File: src/rtl/booth_mul_arbiter.sv
// booth_mul_arbiter: round-robin arbiter/sequencer sharing one Booth multiplier core
// among N_REQ requesters, with a watchdog that aborts and resets a hung core.
//
// Ports:
//   clk_i, rst_i             clock (rising edge), asynchronous active-high reset
//   req_valid_i/req_ready_o  per-requester request handshake (ready is a one-hot accept pulse)
//   req_m_i/req_q_i          packed operands, requester i uses slice [i*WIDTH +: WIDTH]
//   rsp_valid_o/rsp_ready_i  per-requester response handshake (valid is one-hot)
//   rsp_product_o, rsp_err_o shared signed product {A,Q} and timeout-abort flag
//   busy_o                   high whenever the sequencer is not idle
//   mul_*                    core interface: start pulse, active-low reset, operand bus,
//                            load/output strobes, result bus and done pulse
module booth_mul_arbiter #(
    parameter int unsigned N_REQ   = 4,
    parameter int unsigned WIDTH   = 8,
    parameter int unsigned TIMEOUT = 64
) (
    input  logic                   clk_i,
    input  logic                   rst_i,
    input  logic [N_REQ-1:0]       req_valid_i,
    output logic [N_REQ-1:0]       req_ready_o,
    input  logic [N_REQ*WIDTH-1:0] req_m_i,
    input  logic [N_REQ*WIDTH-1:0] req_q_i,
    output logic [N_REQ-1:0]       rsp_valid_o,
    input  logic [N_REQ-1:0]       rsp_ready_i,
    output logic [2*WIDTH-1:0]     rsp_product_o,
    output logic                   rsp_err_o,
    output logic                   busy_o,
    output logic                   mul_start_o,
    output logic                   mul_rst_n_o,
    output logic [WIDTH-1:0]       mul_din_o,
    input  logic                   mul_ld_m_i,
    input  logic                   mul_ld_q_i,
    input  logic                   mul_out_a_i,
    input  logic                   mul_out_q_i,
    input  logic [WIDTH-1:0]       mul_dout_i,
    input  logic                   mul_stop_i
);

    localparam int unsigned PW = (N_REQ > 1) ? $clog2(N_REQ) : 1;
    localparam int unsigned CW = $clog2(TIMEOUT + 1);

    typedef enum logic [2:0] {StIdle, StStart, StRun, StAbort, StRespond} state_e;

    state_e           state_q, state_d;
    logic [PW-1:0]    ptr_q, ptr_d;
    logic [PW-1:0]    gnt_q, gnt_d;
    logic [WIDTH-1:0] m_q, m_d;
    logic [WIDTH-1:0] qop_q, qop_d;
    logic [WIDTH-1:0] a_q, a_d;
    logic [WIDTH-1:0] qres_q, qres_d;
    logic             err_q, err_d;
    logic [CW-1:0]    wd_q, wd_d;

    logic             arb_found;
    logic [PW-1:0]    arb_idx;
    logic [PW-1:0]    cand;

    // The operand mux only needs the Q strobe; M is the default value on the bus.
    logic unused_ld_m;
    assign unused_ld_m = mul_ld_m_i;

    // Search upward from ptr+1 with wrap; the last winner is therefore checked last.
    always_comb begin
        arb_found = 1'b0;
        arb_idx   = ptr_q;
        cand      = ptr_q;
        for (int unsigned k = 1; k <= N_REQ; k++) begin
            cand = PW'((32'(ptr_q) + k) % N_REQ);
            if (!arb_found && req_valid_i[cand]) begin
                arb_found = 1'b1;
                arb_idx   = cand;
            end
        end
    end

    always_comb begin
        state_d       = state_q;
        ptr_d         = ptr_q;
        gnt_d         = gnt_q;
        m_d           = m_q;
        qop_d         = qop_q;
        a_d           = a_q;
        qres_d        = qres_q;
        err_d         = err_q;
        wd_d          = wd_q;
        req_ready_o   = '0;
        rsp_valid_o   = '0;
        rsp_product_o = '0;
        rsp_err_o     = 1'b0;
        mul_start_o   = 1'b0;
        mul_din_o     = '0;

        unique case (state_q)
            StIdle: begin
                // rst_i gating keeps req_ready low while reset is held.
                if (arb_found && !rst_i) begin
                    req_ready_o[arb_idx] = 1'b1;
                    gnt_d   = arb_idx;
                    ptr_d   = arb_idx;
                    m_d     = req_m_i[arb_idx*WIDTH +: WIDTH];
                    qop_d   = req_q_i[arb_idx*WIDTH +: WIDTH];
                    state_d = StStart;
                end
            end
            StStart: begin
                mul_start_o = 1'b1;
                wd_d        = '0;
                a_d         = '0;
                qres_d      = '0;
                err_d       = 1'b0;
                state_d     = StRun;
            end
            StRun: begin
                mul_din_o = mul_ld_q_i ? qop_q : m_q;
                wd_d      = wd_q + 1'b1;
                if (mul_out_a_i) a_d = mul_dout_i;
                if (mul_out_q_i) qres_d = mul_dout_i;
                // A stop in the same cycle as the timeout takes priority.
                if (mul_stop_i) begin
                    err_d   = 1'b0;
                    state_d = StRespond;
                end else if (wd_d == CW'(TIMEOUT - 1)) begin
                    state_d = StAbort;
                end
            end
            StAbort: begin
                a_d     = '0;
                qres_d  = '0;
                err_d   = 1'b1;
                state_d = StRespond;
            end
            StRespond: begin
                rsp_valid_o[gnt_q] = 1'b1;
                rsp_product_o      = {a_q, qres_q};
                rsp_err_o          = err_q;
                if (rsp_ready_i[gnt_q]) state_d = StIdle;
            end
            default: state_d = StIdle;
        endcase
    end

    assign busy_o      = (state_q != StIdle);
    assign mul_rst_n_o = ~rst_i & (state_q != StAbort);

    always_ff @(posedge clk_i or posedge rst_i) begin
        if (rst_i) begin
            state_q <= StIdle;
            ptr_q   <= PW'(N_REQ - 1);
            gnt_q   <= '0;
            m_q     <= '0;
            qop_q   <= '0;
            a_q     <= '0;
            qres_q  <= '0;
            err_q   <= 1'b0;
            wd_q    <= '0;
        end else begin
            state_q <= state_d;
            ptr_q   <= ptr_d;
            gnt_q   <= gnt_d;
            m_q     <= m_d;
            qop_q   <= qop_d;
            a_q     <= a_d;
            qres_q  <= qres_d;
            err_q   <= err_d;
            wd_q    <= wd_d;
        end
    end

endmodule

File: config.mk
export PLATFORM = ihp-sg13g2
export DESIGN_NAME = booth_mul_arbiter
export DESIGN_NICKNAME = d
export VERILOG_FILES = /design/src/rtl/booth_mul_arbiter.sv
export SDC_FILE = /design/constraint.sdc
export NUM_CORES = 1
export LEC_CHECK = 0
export ABC_AREA = 1
export ABC_CLOCK_PERIOD_IN_PS = 1790
export BUFFER_PORTS_ARGS = -buffer_cell sg13g2_buf_2
export CORE_ASPECT_RATIO = 0.9
export CORE_MARGIN = 20
export CORE_UTILIZATION = 52
export CTS_CLUSTER_DIAMETER = 200
export CTS_CLUSTER_SIZE = 4
export DETAILED_ROUTE_END_ITERATION = 6
export HOLD_SLACK_MARGIN = 0.08
export PLACE_DENSITY = 0.82
export SLEW_MARGIN = 40
export SYNTH_ARGS = -nofsm -noshare
export SYNTH_HDL_FRONTEND = slang
export SYNTH_SLANG_ARGS = --single-unit
File: constraint.sdc
create_clock -name clk_i -period 1.79 [get_ports clk_i]
set_clock_uncertainty 0.1 [all_clocks]
set_input_delay 0.0895 -clock clk_i [delete_from_list [all_inputs] [get_ports clk_i]]
set_output_delay 0.0895 -clock clk_i [all_outputs]
set_load 0.01 [all_outputs]
==> flow_summary.yaml, run 1 <==
placed_design:
  portBuffers: 121
  gp_congestion: 0.594
  dpl.cell_count: 598
  dp_hpwl_mm: 11.6
  place_area_mm2: 0.00697
  place_ws_ns: -0.0255
die:
  initial_utilization_pct: 54.4
  dieArea_mm2: 0.0207
  tap_cells: 0
  fp-row-count: 25
  coreArea_mm2: 0.0103
  die_h_um: 139
  dieWidth_um: 150
  io-pin-count: 123
setup_path:
  crit_type: "reg -> out"
  cp_cell_sequence: "buf_8, xnor2_1, nand2_2, nand2_2, buf_8, nor2b_1, nand2_1, nand2_2, nand2_2, buf_8, buf_16, nor2_2, inv_2, nor2_2, buf_2"
  cp_top_family: "simple AND/OR/NAND/NOR gates"
  cp.required_ns: 1.60
  cpPeakStageDelay_ns: 0.22
  cp_slowest_cell: "dfrbpq_2"
  endpoint_kind: "primary output"
  arrival_ns: 1.60
  crit_path_frequent_cell: "nand2_2"
  cp_max_fo: 7
  cp-start-kind: "register"
  critPathBufInv: 6
  ff2ff_setup_slack_ns: -0.001
hold_path:
  min_path_type: "in -> reg"
power_and_ir_drop:
  p_int_mw: 4.02
  power.switching_mw: 2.55
  p_total_mw: 6.58
  comb_power_share_pct: 60.7
  peakVddDrop_uv: 9770
  clockPowerShare_pct: 6.1
  sw_frac_of_total_pct: 38.8
  power_density_mw_per_mm2: 817
  seq_power_share_pct: 33.2
  p_leak_nw: 209
cells_and_area:
  nets: 751
  area_growth_pct: 43.2
  fin_cells: 663
  antenna_cells: 0
  fillers: 443
  drive_gt1_share_pct: 26.7
  final_area_mm2: 0.00805
clock_network:
  clkLatencyLatePin_ns: 0.23
  cts_num_sinks: 47
  cts_tree: "done"
  numCtsBuffers: 9
  root_buffer: "buf_4"
  clock_path_buffers: 2
  clkTransAtPathRegs_ns: 0.05
  h-tree-depth: 3
detailed_routing:
  drc: 0
  routedWlPerCell_um: 24.2
  drt_iter0_drc: 287
  routed-wl-metal3_mm: 5.92
  viasPerCell: 5.75
  metal2Wirelength_mm: 8.76
  final_antenna_net_count: 0
  wl_mm: 16.1
  vias: 3813
  wl_metal4_mm: 1.39
  dr.pass1.iters: 4
synth:
  synthMuxAreaShare_pct: 0
  synth_comb_area_leader: "simple AND/OR/NAND/NOR gates"
  synthXorXnorAreaFrac_pct: 1.29
  yosys_warnings: 1
  synth_compound_area_share_pct: 9.65
  ys_seq_area_share_pct: 40.9
  synth_area_mm2: 0.00562
  synth.net_count: 535
  syn_inst: 448
  synth_seq_cells: 47
  synthSimpleGateAreaFrac_pct: 39.5
  avgSynthCellArea_um2: 12.6
  ys_types: 23
grt:
  grt_overflow: 0
  grt_max_degree: 9
  grt_pass1_wl_mm: 24.1
  antenna_found_initial: 0
  grt_pass1_vias: 3627
  track_usage_pct: 10.2
timing:
  period_share_pct: 100
  setup_violations: 1
  rsz0062_at_grt: "true"
  fin_crit_ns: 1.79
  fmax_ghz: 0.558
  hold_viol_final: 0
  fanout_violations: 0
  worst_pin_slew_ns: 0.355
  slew_violations: 0
  setup_ws_ns: -0.00114
  relSlewSlack_pct: 85.9
run_status:
  violations: "negative setup slack"
  status: "finished, violations left"
flow_run:
  drv_cap: 0
==> cells by family (layout without fill, tap and decap cells) <==
kind of cell / count (synthesis) / after routing
simple gates: 264 / 264
flops: 47 / 47
compound gates: 58 / 58
buf+inv: 74 / 289
xor+xnor: 5 / 5
==> Yosys cell counts (all sizes together) <==
cell type	n	area (µm²)
dfrbpq	47	2300
a21oi	30	278
buf	26	220
o21ai	25	227
nand3b	2	25.4
a21o	3	38.1
nor3	6	54.4
xor2	2	29.0
nand2b	11	99.8
nor2b	41	372
nand3	87	789
nand2	60	454
nand4	1	10.9
nor2	56	414
xnor2	3	43.5
inv	48	267
==> placed cells by master (no fill, tap or decap), types with 3 or more instances in the layout <==
| master | netlist | routed |
|---|---|---|
| buf_2 | 4 | 128 |
| nand3_1 | 87 | 87 |
| buf_1 | 20 | 52 |
| nand2_1 | 55 | 48 |
| inv_1 | 47 | 47 |
| nor2_1 | 54 | 46 |
| dfrbpq_1 | 47 | 46 |
| nor2b_1 | 41 | 41 |
| dlygate4sd3_1 | 0 | 39 |
| a21oi_1 | 29 | 27 |
| o21ai_1 | 25 | 25 |
| buf_4 | 1 | 13 |
| nand2_2 | 5 | 12 |
| nand2b_1 | 11 | 11 |
| nor2_2 | 2 | 10 |
| buf_8 | 1 | 7 |
| nor3_1 | 6 | 6 |
| a21oi_2 | 1 | 3 |
| xnor2_1 | 3 | 3 |
| a21o_1 | 3 | 3 |
==> flip-flops by register name, summed over array words and instances, names as in the netlist <==
register,flops
gnt_q,2
state_q,3
qres_q,8
ptr_q,2
qop_q,8
a_q,8
wd_q,7
m_q,8
err_q,1
==> worst paths after layout <==
check / depth (start not counted) / start / endpoint
max: 15 / ptr_q[0] / req_ready_o[1]
min: 5 / req_m_i[24] / m_q[0]
max reg2reg: 16 / ptr_q[0] / qop_q[1]
min reg2reg: 2 / qres_q[4] / qres_q[4]
max in group asynchronous: 5 / rst_i / m_q[6]
min in group asynchronous: 3 / rst_i / wd_q[6]
==> cell type report <==
type / instances / area [µm²] / area share [%]
multi-input combinational: 327 / 2900 / 36.0
timing repair buffer: 231 / 2440 / 30.4
sequential: 47 / 2300 / 28.6
inverter: 48 / 269 / 3.33
clock buffer: 9 / 131 / 1.62
clock inverter: 1 / 5.44 / 0.0676
==> worst min-delay path: stages <==
cell     delay, ns
buf_2         0.06
nand3_1       0.04
nand3_1       0.08
nor2b_1       0.08
nor2b_1       0.04
==> metal layers <==
metal	share of wire [%]	track usage, %	vias up
Metal3	37	13.4	198
Metal5	0.012	0	-
Metal1	-	-	1908
Metal4	8.6	1.05	2
Metal2	55	28.2	1705
==> power by group through the flow <==
| stage | clock (mW) | combinational (mW) | sequential, mW |
|---|---|---|---|
| finish | 0.402 | 3.99 | 2.18 |
| global route | 0.438 | 4.36 | 2.21 |
| CTS | 0.405 | 3.42 | 2.18 |
| detailed placement | 0 | 3.22 | 2.20 |
| global placement | 0 | 3.10 | 2.18 |
| floorplan | 0 | 2.18 | 2.15 |
==> timing repair <==
item / 4_1_cts / 5_1_grt
setup buffers: 4 / 12
hold buffers: 39 / 0
gates resized for setup: 6 / 30
pin swaps: 2 / 9
setup endpoints to repair: 19 / 20
endpoints found under the hold margin: 36 / 0
==> per-stage QoR <==
step	TNS [ns]	hold WS (ns)	utilization, %
floorplan	0	0.0926	-
global placement	0	0.168	67.4
detailed placement	-0.152	0.168	67.4
CTS	0	0.0822	75.6
global route	-0.865	0.0880	77.9
finish	-0.00114	0.0927	77.9
(Power assumes the default switching activity.)
==> inputs of run 2 (changes only) <==
--- a/config.mk
+++ b/config.mk
@@ -6,7 +6,7 @@
 export NUM_CORES = 1
 export LEC_CHECK = 0
 export ABC_AREA = 1
-export ABC_CLOCK_PERIOD_IN_PS = 1790
+export ABC_CLOCK_PERIOD_IN_PS = 1900
 export BUFFER_PORTS_ARGS = -buffer_cell sg13g2_buf_2
 export CORE_ASPECT_RATIO = 0.9
 export CORE_MARGIN = 20
==> constraint.sdc (replaced) <==
create_clock -name clk_i -period 1.9 [get_ports clk_i]
set_clock_uncertainty 0.1 [all_clocks]
set_input_delay 0.095 -clock clk_i [delete_from_list [all_inputs] [get_ports clk_i]]
set_output_delay 0.095 -clock clk_i [all_outputs]
set_load 0.01 [all_outputs]
==> flow_summary.yaml, run 2 (same netlist as run 1, synthesis figures left out) <==
power_and_ir_drop:
  peakVddDrop_uv: 12300
  p_total_mw: 5.66
  power_density_mw_per_mm2: 726
  p_leak_nw: 218
timing:
  hold_viol_final: 0
  relSlewSlack_pct: 85.9
  fin_crit_ns: 1.78
  worst_pin_slew_ns: 0.353
  setup_ws_ns: 0.120
  fin_tns_setup_ns: 0
  fmax_ghz: 0.562
  period_share_pct: 93.7
  hold_slack_ns: 0.0782
  fanout_violations: 0
  setup_violations: 0
  slew_violations: 0
grt:
  gr-usage-metal2_pct: 27.0
  track_usage_pct: 10.3
  antenna_found_initial: 0
  grt.metal4_usage_pct: 1.60
  grt_max_degree: 9
  grt_most_used_layer: "Metal2"
  grt_pass1_vias: 3694
  metal3_usage_pct: 14.0
  grt_pass1_wl_mm: 23.8
  grt_overflow: 0
detailed_routing:
  drc: 0
  routedWlPerCell_um: 24.3
  wl_metal4_mm: 1.41
  metal2Wirelength_mm: 8.36
  dr.pass1.iters: 4
  vias: 3738
  drt_iter0_drc: 272
  routed-wl-metal3_mm: 5.98
  viasPerCell: 5.76
  final_antenna_net_count: 0
  wl_mm: 15.8
placed_design:
  gp_congestion: 0.598
  place_area_mm2: 0.00691
  portBuffers: 121
  dp_hpwl_mm: 11.3
  dpl.cell_count: 592
  place_ws_ns: 0.160
clock_network:
  cts_tree: "done"
  numCtsBuffers: 9
  root_buffer: "buf_4"
  h-tree-depth: 3
  clock_path_buffers: 2
  clkTransAtPathRegs_ns: 0.04
  clkLatencyLatePin_ns: 0.23
  cts_num_sinks: 47
hold_path:
  min_path_type: "in -> reg"
setup_path:
  arrival_ns: 1.59
  cp.required_ns: 1.70
  crit_type: "reg -> out"
  cp_max_fo: 6
  endpoint_kind: "primary output"
  cp-start-kind: "register"
  ff2ff_setup_slack_ns: 0.16
die:
  dieArea_mm2: 0.0207
  fp-row-count: 25
  tap_cells: 0
  die_h_um: 139
  dieWidth_um: 150
  io-pin-count: 123
  coreArea_mm2: 0.0103
  initial_utilization_pct: 54.4
run_status:
  status: "complete, no violations"
cells_and_area:
  area_growth_pct: 38.6
  final_area_mm2: 0.00779
  nets: 737
  most-common-layout-cells: "buf_2, nand3_1, nand2_1"
  postLayoutCoreUtil_pct: 75.4
  antenna_cells: 0
  final_common_cell: "buf_2"
  fin_cells: 649
  drive_gt1_share_pct: 24.0
flow_run:
  drv_cap: 0
==> run 2: cell types whose count changed in the layout (fill, tap and decap cells not counted), sizes merged <==
cell,delta
dlygate4sd3,+4
buf,-18
==> run 2: critical path: stages, from the launching register on <==
cell,delay [ns]
dfrbpq_2,0.23
buf_4,0.12
xnor2_1,0.09
nand2_1,0.08
nand2_2,0.10
nor2b_1,0.09
nand2_1,0.08
nand2_1,0.06
nand2_2,0.09
buf_1,0.12
nor2_2,0.10
inv_1,0.06
nor2_1,0.06
buf_2,0.09
==> run 2: per-layer routing <==
layer	share of wire (%)	vias up
Metal2	53	1682
Metal4	9.0	0
Metal3	38	171
Metal1	-	1885
Metal5	0	-
==> run 2: timing repair <==
item	4_1_cts	5_1_grt
gates resized for setup	1	4
hold endpoints to repair	38	0
endpoints found under the setup margin	2	15
hold buffers	43	0
pin swaps	0	2
setup buffers	0	4
==> run 2: final timing paths <==
check / from / to / cells after the start
setup / recovery: ptr_q[0] / req_ready_o[1] / 13
hold / removal: req_m_i[1] / m_q[1] / 5
setup reg to reg: ptr_q[0] / qop_q[6] / 14
hold reg to reg: qres_q[7] / qres_q[7] / 2
max in group asynchronous: rst_i / m_q[6] / 5
min in group asynchronous: rst_i / state_q[2] / 3
==> run 2: layout make-up <==
class / instances / area, µm²
clock inverter: 1 / 5.44
sequential: 47 / 2300
fill: 465 / 2550
multi-input combinational: 327 / 2840
timing repair buffer: 217 / 2240
inverter: 48 / 267
clock buffer: 9 / 131
==> run 2: power breakdown <==
part | internal, mW | switching, mW | total [mW]
logic | 1.31 | 1.92 | 3.23
registers | 1.92 | 0.126 | 2.05
clock network | 0.175 | 0.202 | 0.377
total | 3.41 | 2.24 | 5.66
==> inputs of run 3 (changes only) <==
--- a/config.mk
+++ b/config.mk
@@ -10,12 +10,12 @@
 export BUFFER_PORTS_ARGS = -buffer_cell sg13g2_buf_2
 export CORE_ASPECT_RATIO = 0.9
 export CORE_MARGIN = 20
-export CORE_UTILIZATION = 52
+export CORE_UTILIZATION = 46
 export CTS_CLUSTER_DIAMETER = 200
 export CTS_CLUSTER_SIZE = 4
 export DETAILED_ROUTE_END_ITERATION = 6
 export HOLD_SLACK_MARGIN = 0.08
-export PLACE_DENSITY = 0.82
+export PLACE_DENSITY = 0.74
 export SLEW_MARGIN = 40
 export SYNTH_ARGS = -nofsm -noshare
 export SYNTH_HDL_FRONTEND = slang
==> flow_summary.yaml, run 3 (same netlist as run 1, synthesis figures left out) <==
run_status:
  status: "complete, no violations"
die:
  die_h_um: 145
  dieArea_mm2: 0.0227
  initial_utilization_pct: 47.4
  tap_cells: 0
  coreArea_mm2: 0.0119
  dieWidth_um: 157
  fp-row-count: 27
  io-pin-count: 123
clock_network:
  root_buffer: "buf_4"
  clkTransAtPathRegs_ns: 0.05
  h-tree-depth: 3
  clock_path_buffers: 2
  cts_num_sinks: 47
  numCtsBuffers: 9
  cts_tree: "done"
  clkLatencyLatePin_ns: 0.23
setup_path:
  crit_path_frequent_cell: "nand2_1"
  cp.required_ns: 1.70
  cp_max_fo: 8
  cp_top_family: "buffers and inverters"
  crit_type: "reg -> out"
  startpoint: "ptr_q[0]"
  arrival_ns: 1.58
  critPathBufInv: 5
  cp-start-kind: "register"
  endpoint_kind: "primary output"
  cpPeakStageDelay_ns: 0.21
  ff2ff_setup_slack_ns: 0.17
  cp_cell_sequence: "buf_8, inv_4, nand2_1, nand2_1, nand2_1, a21oi_2, buf_1, xnor2_1, buf_4, nand2_1, nor2_1, buf_2"
  r2r-start: "ptr_q[0]"
  cp_slowest_cell: "dfrbpq_2"
detailed_routing:
  wl_mm: 14.8
  final_antenna_net_count: 0
  vias: 3592
  routedWlPerCell_um: 23.0
  drc: 0
  viasPerCell: 5.57
  drt_iter0_drc: 178
  metal2Wirelength_mm: 7.25
  routed-wl-metal3_mm: 6.98
  wl_metal4_um: 591
  dr.pass1.iters: 5
power_and_ir_drop:
  power_density_mw_per_mm2: 725
  p_total_mw: 5.60
  peakVddDrop_uv: 11400
  p_leak_nw: 306
cells_and_area:
  multi_input_area_mm2: 0.00284
  fillers: 642
  final_common_cell: "buf_2"
  drive_gt1_share_pct: 23.9
  area_growth_pct: 37.3
  most-common-layout-cells: "buf_2, nand3_1, nand2_1, nor2_1, inv_1"
  seq_area_mm2: 0.00230
  postLayoutCoreUtil_pct: 65.1
  final_area_mm2: 0.00772
  nets: 733
  antenna_cells: 0
grt:
  grt_overflow: 0
  track_usage_pct: 8.65
  grt_pass1_wl_mm: 22.7
  grt_pass1_vias: 3570
  grt_max_degree: 9
  antenna_found_initial: 0
timing:
  relSlewSlack_pct: 88.2
  slew_violations: 0
  fin_tns_setup_ns: 0
  fmax_ghz: 0.563
  fin_crit_ns: 1.78
  period_share_pct: 93.5
  fanout_violations: 0
  setup_violations: 0
  hold_viol_final: 0
  worst_pin_slew_ns: 0.297
  setup_ws_ns: 0.124
placed_design:
  place_area_mm2: 0.00687
  portBuffers: 121
  place_ws_ns: 0.104
  dp_hpwl_mm: 11.3
  gp_congestion: 0.625
flow_run:
  drv_cap: 0
hold_path:
  hold_path.startpoint: "req_q_i[22]"
  min_path_type: "in -> reg"
==> run 3: cell types whose count changed in the layout (fill, tap and decap cells not counted), sizes merged <==
| cell | change |
|---|---|
| dlygate4sd3 | -7 |
| buf | +3 |
==> run 3: layout make-up <==
cell class | count | area share [%]
Clock buffer | 9 | 1.69
Timing Repair Buffer | 213 | 28.1
Clock inverter | 1 | 0.0705
Multi-Input combinational cell | 327 | 36.9
Sequential cell | 47 | 29.9
Inverter | 48 | 3.46
==> run 3: tightest hold or removal path: stages <==
cell and delay, ns:
buf_2 0.06, nand3_1 0.04, nand3_1 0.07, nor2b_1 0.08, nor2b_1 0.04
==> run 3: path summary, 6_finish.rpt <==
path,endpoint,cells past startpoint
max in group asynchronous,m_q[5],5
max,req_ready_o[2],12
min reg2reg,qres_q[4],2
min in group asynchronous,state_q[1],3
min,qop_q[6],5
max reg2reg,qop_q[5],15
==> run 3: stage by stage <==
stage | cells | hold slack (ns)
2_1_floorplan | 448 | 0.0981
3_3_place_gp | 588 | 0.172
6_report | 645 | 0.0831
5_1_grt | 645 | 0.0900
3_5_place_dp | 588 | 0.176
4_1_cts | 635 | 0.0813
==> run 3: report_power, final <==
group / switching [mW] / internal (mW)
registers: 0.122 / 1.92
clock network: 0.208 / 0.176
logic: 1.85 / 1.32
total: 2.18 / 3.42
==> run 3: per-layer routing <==
metal	up-vias	track usage [%]	part of all wire, %
Metal1	1882	-	-
Metal2	1592	21.1	49
Metal3	116	14.1	47
Metal4	2	0.0793	4.0
Metal5	-	0	0.0067
==> run 3: timing repair <==
item | CTS | global route
pin swaps | 0 | 2
setup buffers | 1 | 10
hold buffers | 36 | 0
gates resized for setup | 0 | 8
hold endpoints to repair | 38 | 0
setup endpoints to repair | 2 | 18
